$ cat src/rtl/m1_sequencer_if.sv
// Handshake bundle between m1_sequencer (master) and the ticket machine / requester (slave).
// Pure wiring, no latency; the machine side carries no backpressure of its own.
interface m1_sequencer_if;
    logic       start;
    logic       T;
    logic       V;
    logic [1:0] D;
    logic       oT;
    logic       oM;
    logic       oR;
    logic       busy;
    logic       done;
    logic       err;
    logic [1:0] err_code;

    modport master (
        input  start, T, V, D,
        output oT, oM, oR, busy, done, err, err_code
    );

    modport slave (
        output start, T, V, D,
        input  oT, oM, oR, busy, done, err, err_code
    );
endinterface

$ cat src/rtl/m1_sequencer.sv
// Ticket-machine sequencer: ticket pulse, two coin pulses, registered outputs one cycle after each decision.
// Waits up to TIMEOUT cycles per response; start is ignored while busy (no queuing).
// Define M1_SEQ_AUTOCLR_EN to clear the machine with oR after a successful vend.
module m1_sequencer #(
    parameter int TIMEOUT = 8,
    parameter int CNT_W   = 8
) (
    input  logic          clk,
    input  logic          R_n,
    m1_sequencer_if.master bus
);

`ifdef M1_SEQ_AUTOCLR_EN
    typedef enum logic [3:0] {
        IDLE, TICK, WAIT_T, COIN1, WAIT_D1, COIN2, WAIT_V, CLR, WAIT_CLR, FIN, FAIL
    } state_t;
`else
    typedef enum logic [3:0] {
        IDLE, TICK, WAIT_T, COIN1, WAIT_D1, COIN2, WAIT_V, FIN, FAIL
    } state_t;
`endif

    localparam logic [CNT_W-1:0] TMO = CNT_W'(TIMEOUT);

    state_t           state;
    logic [CNT_W-1:0] cnt;
    logic             tmo;

    assign tmo = (cnt == TMO);

    always_ff @(posedge clk or negedge R_n) begin
        if (!R_n) begin
            state        <= IDLE;
            cnt          <= '0;
            bus.oT       <= 1'b0;
            bus.oM       <= 1'b0;
            bus.oR       <= 1'b0;
            bus.busy     <= 1'b0;
            bus.done     <= 1'b0;
            bus.err      <= 1'b0;
            bus.err_code <= 2'b00;
        end else begin
            bus.oT       <= 1'b0;
            bus.oM       <= 1'b0;
            bus.oR       <= 1'b0;
            bus.done     <= 1'b0;
            bus.err      <= 1'b0;
            bus.err_code <= 2'b00;
            // Saturating wait counter; the pulse states below restart it for the next WAIT_*.
            if (!tmo) cnt <= cnt + CNT_W'(1);

            case (state)
                IDLE: begin
                    if (bus.start) begin
                        state    <= TICK;
                        bus.oT   <= 1'b1;
                        bus.busy <= 1'b1;
                    end
                end
                TICK: begin
                    state <= WAIT_T;
                    cnt   <= '0;
                end
                WAIT_T: begin
                    if (bus.T) begin
                        state  <= COIN1;
                        bus.oM <= 1'b1;
                    end else if (tmo) begin
                        state        <= FAIL;
                        bus.err      <= 1'b1;
                        bus.err_code <= 2'b01;
                        bus.oR       <= 1'b1;
                    end
                end
                COIN1: begin
                    state <= WAIT_D1;
                    cnt   <= '0;
                end
                WAIT_D1: begin
                    if (bus.D == 2'b01) begin
                        state  <= COIN2;
                        bus.oM <= 1'b1;
                    end else if (tmo) begin
                        state        <= FAIL;
                        bus.err      <= 1'b1;
                        bus.err_code <= 2'b10;
                        bus.oR       <= 1'b1;
                    end
                end
                COIN2: begin
                    state <= WAIT_V;
                    cnt   <= '0;
                end
                WAIT_V: begin
                    if (bus.V && bus.D == 2'b10) begin
`ifdef M1_SEQ_AUTOCLR_EN
                        state    <= CLR;
                        bus.oR   <= 1'b1;
`else
                        state    <= FIN;
                        bus.done <= 1'b1;
`endif
                    end else if (tmo) begin
                        state        <= FAIL;
                        bus.err      <= 1'b1;
                        bus.err_code <= 2'b11;
                        bus.oR       <= 1'b1;
                    end
                end
`ifdef M1_SEQ_AUTOCLR_EN
                CLR: begin
                    state <= WAIT_CLR;
                    cnt   <= '0;
                end
                WAIT_CLR: begin
                    // Cleared machine drops its ticket status.
                    if (!bus.T) begin
                        state    <= FIN;
                        bus.done <= 1'b1;
                    end else if (tmo) begin
                        state        <= FAIL;
                        bus.err      <= 1'b1;
                        bus.err_code <= 2'b01;
                        bus.oR       <= 1'b1;
                    end
                end
`endif
                FIN: begin
                    state    <= IDLE;
                    bus.busy <= 1'b0;
                end
                FAIL: begin
                    state    <= IDLE;
                    bus.busy <= 1'b0;
                end
                default: begin
                    state    <= IDLE;
                    bus.busy <= 1'b0;
                end
            endcase
        end
    end

endmodule

$ cat src/flat_wrapper.sv
// flat-port wrapper written by rule: the top's interface ports become plain ports
module m1_sequencer_flat 
#(
    parameter int TIMEOUT = 8,
    parameter int CNT_W   = 8
)
  (clk, R_n, bus_start, bus_T, bus_V, bus_D, bus_oT, bus_oM, bus_oR, bus_busy, bus_done, bus_err, bus_err_code);
  m1_sequencer_if bus_i ();
  input  logic clk;
  input  logic R_n;
  input wire logic [$bits(bus_i.start)-1:0] bus_start;
  input wire logic [$bits(bus_i.T)-1:0] bus_T;
  input wire logic [$bits(bus_i.V)-1:0] bus_V;
  input wire logic [$bits(bus_i.D)-1:0] bus_D;
  output wire logic [$bits(bus_i.oT)-1:0] bus_oT;
  output wire logic [$bits(bus_i.oM)-1:0] bus_oM;
  output wire logic [$bits(bus_i.oR)-1:0] bus_oR;
  output wire logic [$bits(bus_i.busy)-1:0] bus_busy;
  output wire logic [$bits(bus_i.done)-1:0] bus_done;
  output wire logic [$bits(bus_i.err)-1:0] bus_err;
  output wire logic [$bits(bus_i.err_code)-1:0] bus_err_code;
  assign bus_i.start = bus_start;
  assign bus_i.T = bus_T;
  assign bus_i.V = bus_V;
  assign bus_i.D = bus_D;
  assign bus_oT = bus_i.oT;
  assign bus_oM = bus_i.oM;
  assign bus_oR = bus_i.oR;
  assign bus_busy = bus_i.busy;
  assign bus_done = bus_i.done;
  assign bus_err = bus_i.err;
  assign bus_err_code = bus_i.err_code;
  m1_sequencer #(.TIMEOUT(TIMEOUT), .CNT_W(CNT_W)) u_core (.clk(clk), .R_n(R_n), .bus(bus_i));
endmodule
$ cat config.mk
export PLATFORM = asap7
export DESIGN_NAME = m1_sequencer_flat
export DESIGN_NICKNAME = d
export VERILOG_FILES = /design/src/rtl/m1_sequencer_if.sv /design/src/rtl/m1_sequencer.sv /design/src/flat_wrapper.sv
export SDC_FILE = /design/constraint.sdc
export NUM_CORES = 1
export LEC_CHECK = 0
export BUFFER_PORTS_ARGS = -buffer_cell BUFx2_ASAP7_75t_R
export CORE_MARGIN = 1
export CORE_UTILIZATION = 35
export CORNER = BC
export DETAILED_ROUTE_END_ITERATION = 10
export GPL_ROUTABILITY_DRIVEN = 0
export PLACE_DENSITY = 0.54
export SETUP_SLACK_MARGIN = 40.0
export SLEW_MARGIN = 20
export SYNTH_ARGS = -nofsm -noshare
export SYNTH_HDL_FRONTEND = slang
export SYNTH_SLANG_ARGS = --single-unit
$ cat constraint.sdc
# times in ps, capacitances in fF
create_clock -name clk -period 210 [get_ports clk]
set_clock_uncertainty 15 [all_clocks]
set_input_delay 10.5 -clock clk [delete_from_list [all_inputs] [get_ports clk]]
set_output_delay 10.5 -clock clk [all_outputs]
set_load 0.5 [all_outputs]
After elaboration in Yosys (flattened, before gate mapping)
Cells that the tools add are included.

Register bits after elaboration: 19. Bits of input ports: 7. Output and inout port bits: 8. Logic and storage cells: 55.

Add/sub/neg operators: 1. Eq/ne operators: 11. Multiplexer cells: 29. Bitwise gates (word level): 1. Reduce and logical (&&, ||, !) cells: 5.

Operators by type and width (count): one-hot mux 4 bit (7 select lines) (1); two-way mux 4 bit (5); two-way mux 8 bit (2); equality test 4 x 3 -> 1 bit (second input constant) (3); two-way mux 1 bit (12); two-way mux 2 bit (5); adder 8 x 1 -> 8 bit (second input constant) (1); equality test 4 x 2 -> 1 bit (second input constant) (2); equality test 8 x 4 -> 1 bit (second input constant) (1); one-hot mux 2 bit (3 select lines) (1); OR reduction 6 bit (1); equality test 4 x 1 -> 1 bit (second input constant) (1); logical NOT 4 bit (1); inequality test 2 bit (second input constant) (2); one-hot mux 1 bit (2 select lines) (2); one-hot mux 1 bit (3 select lines) (1); OR reduction 3 bit (1); equality test 2 x 1 -> 1 bit (second input constant) (1); equality test 2 bit (second input constant) (1); AND reduction 2 bit (1); logical AND 1 bit (1); inverter 1 bit (1).

Longest topological paths before layout
Gate-level depths: netlist (run 1).

Word-level depth: 4. Depth in mapped cells: 5. Depth with buffers taken out: 4.

Worst setup path before layout (run 1)
Ideal clock, no wire load.

Path type: register -> register. Start point: register u_core.cnt[0]. End point: register u_core.cnt[7]. Setup time: 14.6 ps. Arrival time: 156.7 ps. Data required time: 180.4 ps. Path slack: 23.8 ps. Stages on the path, launching flop included: 5. Path buffers: 0. Clock period less this slack: 186.2 ps. Cells stage by stage: DFFASRHQNx1 OR5x1 OR3x1 XOR2x2 AND2x4.

Cells in the longest elaborated chain, start to end: 3. Elaborated cells between the ends (all ways): 5. Those cells by class: add/sub (1); eq/ne (2); mux (2).

Ends and longest elaborated chain: start: declaration (RTL line m1_sequencer.sv:26) `logic [CNT_W-1:0] cnt;`; start signal: assignment (RTL line m1_sequencer.sv:50) `if (!tmo) cnt <= cnt + CNT_W'(1);`; adder 8 x 1 -> 8 bit (RTL line m1_sequencer.sv:50); two-way mux 8 bit (RTL line m1_sequencer.sv:50); two-way mux 8 bit (RTL line m1_sequencer.sv:52) `case (state)`.

Several ways; a longest one is shown, not always the timed one. The select of a mux whose other input is x is not followed. A chain may end at the register's enable or synchronous reset.

Worst setup path in the final report (run 1)
Start point: register u_core.cnt[1]. End point: register u_core.cnt[7].

The elaborated chain is that of the path after synthesis.

==> results of run 1 <==
final cells by class:
class                      count  area, sq um
sequential                    19        7.203
tie                           19       0.8311
tap                           46        1.341
multi-input combinational     54        5.949
clock buffer                   4       0.4520
fill                         191        19.06
timing repair buffer          42        3.441
inverter                      14       0.6269
synthesized netlist by cell type, drive strengths merged:
cell       number  area share
AO221           2       0.021
OR2             2       0.013
XOR2            3       0.035
INV            14       0.044
TIEHI           1      0.0032
OR5             1      0.0084
NOR3            1       0.012
OAI21           2       0.017
OR3             5       0.032
NOR2            3       0.023
AND2            8       0.055
NAND2           5       0.032
DFFASRHQN      19        0.52
AND3            9       0.057
AO21            3       0.019
OA21            3       0.022
AND5            2       0.029
BUF             3       0.020
AOI21           2       0.017
AND4            3       0.022
worst max-delay path: cells and delay by family, from the launching register on:
| kind | cells | cell delay [ps] |
|---|---|---|
| xor gates and xnor gates | 1 | 26 |
| DFF | 1 | 50 |
| and+or+nand+nor | 3 | 74 |
path summary, 6_finish.rpt:
check,from,endpoint,slack [ps],depth (start not counted)
max in group asynchronous,R_n,u_core.cnt[6]$_DFFE_PN0P_,155,5
min in group asynchronous,R_n,u_core.state[0]$_DFFE_PN0P_,11,5
hold reg to reg,u_core.state[3]$_DFFE_PN0P_,u_core.bus.busy$_DFFE_PN0P_,31,1
setup / recovery,u_core.cnt[1]$_DFFE_PN0P_,u_core.cnt[7]$_DFFE_PN0P_,35,4
setup reg to reg,u_core.cnt[1]$_DFFE_PN0P_,u_core.cnt[7]$_DFFE_PN0P_,35,4
hold / removal,bus_T,u_core.state[1]$_DFFE_PN0P_,3,4
what timing repair did:
action / CTS / global route
hold buffers: 14 / 0
pin swaps: 4 / 8
resized for setup: 1 / 3
endpoints found under the hold margin: 27 / 0
endpoints found under the setup margin: 9 / 10
setup buffers: 12 / 2
per-layer routing:
metal  global-route usage  wire, um
M3                 0.1057       130
M4                0.01280        14
M5                0.01794        10
M7                      0         0
M2                 0.1019       102
M6                      0         0
placed cells by master, fill, tap and decap left out:
master and instances:
AO221x1 2, NAND2x2 1, BUFx3 11, NAND2x1 4, NOR3x1 1, AND3x1 9
OR2x2 2, XOR2x2 3, DFFASRHQNx1 19, OAI21x1 2, INVx2 1, OR3x1 5
AOI21x1 2, NOR2x1 2, AND2x2 7, TIEHIx1 19, AND4x1 3, BUFx2 31
BUFx6f 3, AND2x4 1, NOR2x2 1, INVx1 13, AND5x2 2, OA21x2 3
AO21x1 3, BUFx12 1, OR5x1 1
state kept, by name (all words and copies together), names as in the netlist:
| name | flops |
|---|---|
| u_core.bus.oR | 1 |
| u_core.bus.err_code | 2 |
| u_core.bus.oM | 1 |
| u_core.bus.busy | 1 |
| u_core.cnt | 8 |
| u_core.state | 4 |
| u_core.bus.oT | 1 |
| u_core.bus.done | 1 |
cell families (layout without fill, tap and decap cells):
| logic type | Yosys count | after routing | synth area share |
|---|---|---|---|
| compound gates | 12 | 12 | 0.09579 |
| xor+xnor | 3 | 3 | 0.03474 |
| buf+inv | 17 | 60 | 0.06421 |
| flops | 19 | 19 | 0.5200 |
| other cells | 1 | 19 | 0.003158 |
| simple gates | 39 | 39 | 0.2821 |
through the flow:
step | std cells | utilization
6_report | 198 | 0.5101
5_1_grt | 198 | 0.5101
4_1_cts | 196 | 0.4993
3_5_place_dp | 166 | 0.4299
3_3_place_gp | 166 | 0.4299
2_1_floorplan | 109 | -
report_power, final:
group | leakage, nW | internal [mW] | switching [mW]
sequential | 2.04 | 0.158 | 0.0263
clock | 0.359 | 0.0516 | 0.0439
combinational | 7.68 | 0.181 | 0.146
==> out/metrics.cfg, run 1 <==
[global_routing]
grt_util_all_layers = 0.04902
grt_overflow = 0
grt_max_degree = 20
first_global_vias = 1035
grt_first_pass_wirelength_um = 430

[detailed_routing]
dr.pass1.iters = 2
vias = 1027
drt-total-wl_um = 257
wl_per_cell_um = 1.298
first_iter_violations = 24
postRouteAntennaNets = 0
route.detailed.drc = 0
via_per_inst = 5.187

[die]
start_util = 0.3561
core_area_sq_um = 38.90
dieArea_sq_um = 68.72
die_w_um = 8.290
die-height_um = 8.290
ios = 15
num_rows = 23

[timing]
min_period_ps = 174.9
rsz0062_at_grt = true
fmax_mhz = 5719
worstMarginPinSlew_ps = 59.77
hold_violations = 0
drv_slew = 0
layout_setup_ws_ps = 35.15
finalCritPeriodShare = 0.8326
slew_headroom = 0.8132
whs_ps = 2.730
setup_tns_ps = 0
setup_viol = 0

[job]
max_cap_viol_count = 0

[clock_tree]
cts.sinks = 19
numCtsBuffers = 3
cts_tree = done
clk_path_buf_depth = 2
cts.clk_slew.worst_paths_ps = 26
clk_latency_ps = 34
h-tree-depth = 1
cts_root_buffer = BUFx2

[logic_synthesis]
ys_seq_area_frac = 0.5200
syn_inst = 91
avgSynthCellArea_sq_um = 0.1522
syn-cell-area_sq_um = 13.85
synthDistinctLibCells = 25
ys_seq_elements = 19
ys_warn_count = 1

[critical_path]
cp_max_fo = 3
startpoint_type = flip-flop
cp_slowest_cell = DFFASRHQNx1
arrival_ps = 184
path_cells = OR5x1, OR3x1, XOR2x2, AND2x4
slowest_delay_ps = 50
worstPathRequired_ps = 220
worstSetupPathType = flip-flop to flip-flop
end_kind = flip-flop

[min_path]
hp-class = input pin to flip-flop

[pwr]
irDropWorstVdd_mv = 7.667
p_total_mw = 0.6066
power_leakage_nw = 10.08
p_per_area_nw_per_um2 = 30570

[finish]
diodes = 0
finalNetCount = 160
fin_area_sq_um = 19.84
syn2layout_area_growth_pct = 43.26
drive_above_1_share = 0.4408

[placed_design]
dp_hpwl_um = 165.9
place_ws_ps = 19.10
io_buffers = 14
placed_area_sq_um = 16.72

[status]
status = finished, final reports clean

Power figures use the tool's default switching activity.
==> inputs of run 2 (changes only) <==
--- a/config.mk
+++ b/config.mk
@@ -11,7 +11,7 @@
 export CORNER = BC
 export DETAILED_ROUTE_END_ITERATION = 10
 export GPL_ROUTABILITY_DRIVEN = 0
-export PLACE_DENSITY = 0.54
+export PLACE_DENSITY = 0.56
 export SETUP_SLACK_MARGIN = 40.0
 export SLEW_MARGIN = 20
 export SYNTH_ARGS = -nofsm -noshare
==> constraint.sdc (replaced) <==
# times in ps, capacitances in fF
create_clock -name clk -period 155 [get_ports clk]
set_clock_uncertainty 15 [all_clocks]
set_input_delay 7.75 -clock clk [delete_from_list [all_inputs] [get_ports clk]]
set_output_delay 7.75 -clock clk [all_outputs]
set_load 0.5 [all_outputs]
==> out/metrics.cfg, run 2 (same netlist as run 1, synthesis figures left out) <==
[placed_design]
io_buffers = 14
placed_area_sq_um = 18.25
placed_cells = 180
place_ws_ps = -18.07
dp_hpwl_um = 183.6

[clock_tree]
clk_latency_ps = 35
cts_tree = done
h-tree-depth = 1
cts_root_buffer = BUFx2
numCtsBuffers = 3
clk_path_buf_depth = 2
cts.sinks = 19
cts.clk_slew.worst_paths_ps = 26

[critical_path]
cp_slowest_cell = DFFASRHQNx1
end_kind = flip-flop
path_buf_inv = 0
worstPathRequired_ps = 161
cp_max_fo = 2
arrival_ps = 181
rrSetupSlack_ps = -20
timing.rr.start = u_core.cnt[0]$_DFFE_PN0P_
critPathCapture = u_core.cnt[7]$_DFFE_PN0P_
path_cells = OR5x1, OR3x1, XOR2x2, AND2x4
worstSetupPathType = flip-flop to flip-flop
startpoint = u_core.cnt[0]$_DFFE_PN0P_
crit_family = simple AND/OR/NAND/NOR gates
startpoint_type = flip-flop
rr_endpoint = u_core.cnt[7]$_DFFE_PN0P_
slowest_delay_ps = 47
reg2regPathDepth = 4
cp.depth = 4

[pwr]
power_leakage_nw = 12.19
p_total_mw = 0.9136
irDropWorstVdd_mv = 13.31
p_per_area_nw_per_um2 = 42510

[timing]
min_period_ps = 175.4
drv_slew = 0
hold_violations = 0
finalCritPeriodShare = 1.131
fmax_mhz = 5703
rsz0062_at_grt = true
setup_viol = 11
whs_ps = 1.500
slew_headroom = 0.8075
setup_tns_ps = -125.8
worstMarginPinSlew_ps = 61.61
layout_setup_ws_ps = -20.35

[detailed_routing]
dr_wl_m3_um = 129
m2_length_um = 100
vias = 1063
routed.top_layer = M5
route.detailed.drc = 0
dr.pass1.iters = 2
first_iter_violations = 34
drt-total-wl_um = 255
wl_per_cell_um = 1.214
postRouteAntennaNets = 0
wl_m4_um = 15
via_per_inst = 5.062

[die]
die_w_um = 8.290
dieArea_sq_um = 68.72
num_rows = 23
die-height_um = 8.290
start_util = 0.3561
ios = 15
core_area_sq_um = 38.90

[global_routing]
first_global_vias = 1023
grt_util_all_layers = 0.04900
grt_max_degree = 20
grt_overflow = 0
grt_first_pass_wirelength_um = 430

[finish]
finalNetCount = 172
syn2layout_area_growth_pct = 55.16
drive_above_1_share = 0.5000
layout_common_cells = 25 x BUFx2, 25 x BUFx3, 19 x DFFASRHQNx1, 19 x TIEHIx1, 11 x INVx1
final_core_util = 0.5525
regMostFlops = u_core.cnt
largest_register_ffs = 8
reg.largest.list = u_core.cnt: 8 flops, u_core.state: 4 flops, u_core.bus.err_code: 2 flops
fin_area_sq_um = 21.49
layout.cells.non_filler = 210
diodes = 0

[status]
status = finished, violations left
violations = negative setup slack

[job]
max_cap_viol_count = 0

[min_path]
hp-class = input pin to flip-flop
whs_path_depth = 4
holdCritStartpoint = bus_D[1]

-- run 2: repair_timing --
item                                    in CTS  in global routing
hold endpoints to repair                    28                  0
pin swaps                                    9                  6
hold buffers                                16                  0
resized for setup                           18                  1
endpoints found under the setup margin      27                 27
setup buffers                                9                  1
-- run 2: per-layer routing --
layer  vias to the layer above  track usage
M5                           0      0.02050
M4                          10     0.008537
M2                         588       0.1095
M7                           -            0
M6                           0            0
M3                          38       0.1005
M1                         427            -
-- run 2: how the worst min path moves through the flow --
| stage | endpoint |
|---|---|
| after floorplan | u_core.bus.busy$_DFFE_PN0P_ |
| after detailed placement | u_core.bus.oM$_DFF_PN0_ |
| final | u_core.bus.err_code[0]$_DFF_PN0_ |
| after global routing | u_core.bus.err_code[0]$_DFF_PN0_ |
| after global placement | u_core.bus.done$_DFF_PN0_ |
| after CTS | u_core.bus.err_code[0]$_DFF_PN0_ |
-- run 2: cell type report --
class | instances | area, sq um
multi-input combinational | 54 | 6.197
clock buffer | 4 | 0.4520
tap | 46 | 1.341
fill | 206 | 17.41
sequential | 19 | 7.203
tie | 19 | 0.8311
timing repair buffer | 54 | 4.811
inverter | 14 | 0.6561
-- run 2: worst register-to-register path: cells and delay by family (launching register included) --
kind,cells,stage delay [ps]
simple gates,3,74
flops,1,47
xor+xnor,1,26
-- run 2: power breakdown --
| part | internal [mW] | switching (mW) | total, mW |
|---|---|---|---|
| sequential | 0.214 | 0.0298 | 0.244 |
| clock | 0.0697 | 0.0590 | 0.129 |
| combinational | 0.319 | 0.222 | 0.541 |
| total | 0.603 | 0.311 | 0.914 |
==> inputs of run 3 (changes only) <==
--- a/config.mk
+++ b/config.mk
@@ -11,7 +11,7 @@
 export CORNER = BC
 export DETAILED_ROUTE_END_ITERATION = 10
 export GPL_ROUTABILITY_DRIVEN = 0
-export PLACE_DENSITY = 0.56
+export PLACE_DENSITY = 0.58
 export SETUP_SLACK_MARGIN = 40.0
 export SLEW_MARGIN = 20
 export SYNTH_ARGS = -nofsm -noshare
==> out/metrics.cfg, run 3 (same netlist as run 1, synthesis figures left out) <==
[critical_path]
worstSetupPathType = flip-flop to flip-flop
rrSetupSlack_ps = -17
worstPathRequired_ps = 163
arrival_ps = 180
reg2regPathDepth = 4
end_kind = flip-flop
timing.rr.start = u_core.cnt[4]$_DFFE_PN0P_
cp_max_fo = 2
startpoint_type = flip-flop
rr_endpoint = u_core.cnt[7]$_DFFE_PN0P_

[finish]
layout_commonest_cell = BUFx3
syn2layout_area_growth_pct = 55.05
finalNetCount = 173
reg.largest.list = u_core.cnt: 8 flops, u_core.state: 4 flops, u_core.bus.err_code: 2 flops
multi_input_area_sq_um = 6.299
seq_area_sq_um = 7.203
fillerInstances = 212
layout.cells.non_filler = 211
regMostFlops = u_core.cnt
fin_area_sq_um = 21.48
diodes = 0
drive_above_1_share = 0.5030
layout_common_cells = 28 x BUFx3, 25 x BUFx2, 19 x DFFASRHQNx1, 19 x TIEHIx1, 11 x INVx1
largest_register_ffs = 8

[die]
ios = 15
die_w_um = 8.290
core_area_sq_um = 38.90
num_rows = 23
start_util = 0.3561
die-height_um = 8.290
dieArea_sq_um = 68.72

[pwr]
irDropWorstVdd_mv = 10.82
power_frac_comb = 0.624
swShare = 0.3483
pwr-share-seq = 0.275
switching_power_mw = 0.3083
power_leakage_nw = 12.02
p_per_area_nw_per_um2 = 41220
pwr-share-clk = 0.101
p_total_mw = 0.8852
internal_power_mw = 0.5768

[job]
max_cap_viol_count = 0

[min_path]
whs_path_depth = 4
holdCritStartpoint = bus_D[1]
hp-class = input pin to flip-flop
min_to = u_core.bus.err_code[0]$_DFF_PN0_

[clock_tree]
clk_latency_ps = 33
cts.sinks = 19
h-tree-depth = 1
cts_tree = done
clk_path_buf_depth = 2
cts_root_buffer = BUFx2
numCtsBuffers = 3
cts.clk_slew.worst_paths_ps = 23

[global_routing]
grt_max_degree = 20
first_global_vias = 1093
grt_overflow = 0
grt_first_pass_wirelength_um = 436
grt_util_all_layers = 0.05008

[detailed_routing]
postRouteAntennaNets = 0
first_iter_violations = 38
vias = 1052
route.detailed.drc = 0
dr.pass1.iters = 2
wl_per_cell_um = 1.171
drt-total-wl_um = 247
via_per_inst = 4.986

[placed_design]
placed_cells = 180
io_buffers = 14
place_ws_ps = -19.89
placed_area_sq_um = 18.25
dp_hpwl_um = 181

[timing]
drv_slew = 0
min_period_ps = 171.7
finalCritPeriodShare = 1.108
worstMarginPinSlew_ps = 62.83
setup_viol = 12
setup_tns_ps = -111.5
hold_violations = 0
layout_setup_ws_ps = -16.67
fmax_mhz = 5825
rsz0062_at_grt = true
slew_headroom = 0.8037

[status]
status = finished, violations left
violations = negative setup slack

-- run 3: changes by cell type in the layout (fill, tap and decap cells not counted), sizes merged --
cell  previous run  this run
BUF             58        59
-- run 3: power groups by stage --
stage          logic (mW)  clock network, mW  registers (mW)
2_1_floorplan       0.314                  0           0.261
3_3_place_gp        0.429                  0           0.251
3_5_place_dp        0.431                  0           0.252
4_1_cts             0.544             0.0915           0.243
5_1_grt             0.573             0.0960           0.246
6_report            0.552             0.0894           0.243
-- run 3: worst max path at each step --
stage                                   start                   endpoint  cells after the start
CTS                 u_core.cnt[2]$_DFFE_PN0P_  u_core.cnt[7]$_DFFE_PN0P_                      4
floorplan           u_core.cnt[0]$_DFFE_PN0P_  u_core.cnt[7]$_DFFE_PN0P_                      4
global placement    u_core.cnt[0]$_DFFE_PN0P_  u_core.cnt[7]$_DFFE_PN0P_                      4
detailed placement  u_core.cnt[0]$_DFFE_PN0P_  u_core.cnt[7]$_DFFE_PN0P_                      4
global route        u_core.cnt[4]$_DFFE_PN0P_  u_core.cnt[7]$_DFFE_PN0P_                      4
finish              u_core.cnt[4]$_DFFE_PN0P_  u_core.cnt[7]$_DFFE_PN0P_                      4
-- run 3: area by class of cell --
class / count / area share
Clock buffer: 4 / 0.01358
Inverter: 14 / 0.03055
Multi-Input combinational cell: 54 / 0.2933
Sequential cell: 19 / 0.3354
Tap cell: 46 / 0.06246
Tie cell: 19 / 0.03870
Timing Repair Buffer: 55 / 0.2261
-- run 3: repair_timing --
action	in CTS	in global routing
resized for setup	18	0
setup buffers	11	1
endpoints found under the setup margin	27	27
hold endpoints to repair	28	0
hold buffers	15	0
pin swaps	12	6
-- run 3: through the flow --
step	hold WS, ps	util
after floorplan	-24.15	-
final	3.496	0.5521
after global placement	1.188	0.4693
after global routing	1.976	0.5521
after detailed placement	1.251	0.4693
after CTS	1.080	0.5499
-- run 3: layer usage --
metal	wire length, um	up-vias	track usage	share of wire
M7	0	-	0	0
M6	0	0	0	0
M5	14	0	0.02627	0.057
M4	13	12	0.009756	0.053
M3	124	38	0.1057	0.50
M2	95	573	0.1028	0.38
M1	-	429	-	-
-- run 3: critical path, cell delays in order (launching register included) --
cell and delay [ps]:
DFFASRHQNx1 46, OR5x1 37, OR3x1 24, XOR2x2 26
AND2x4 13
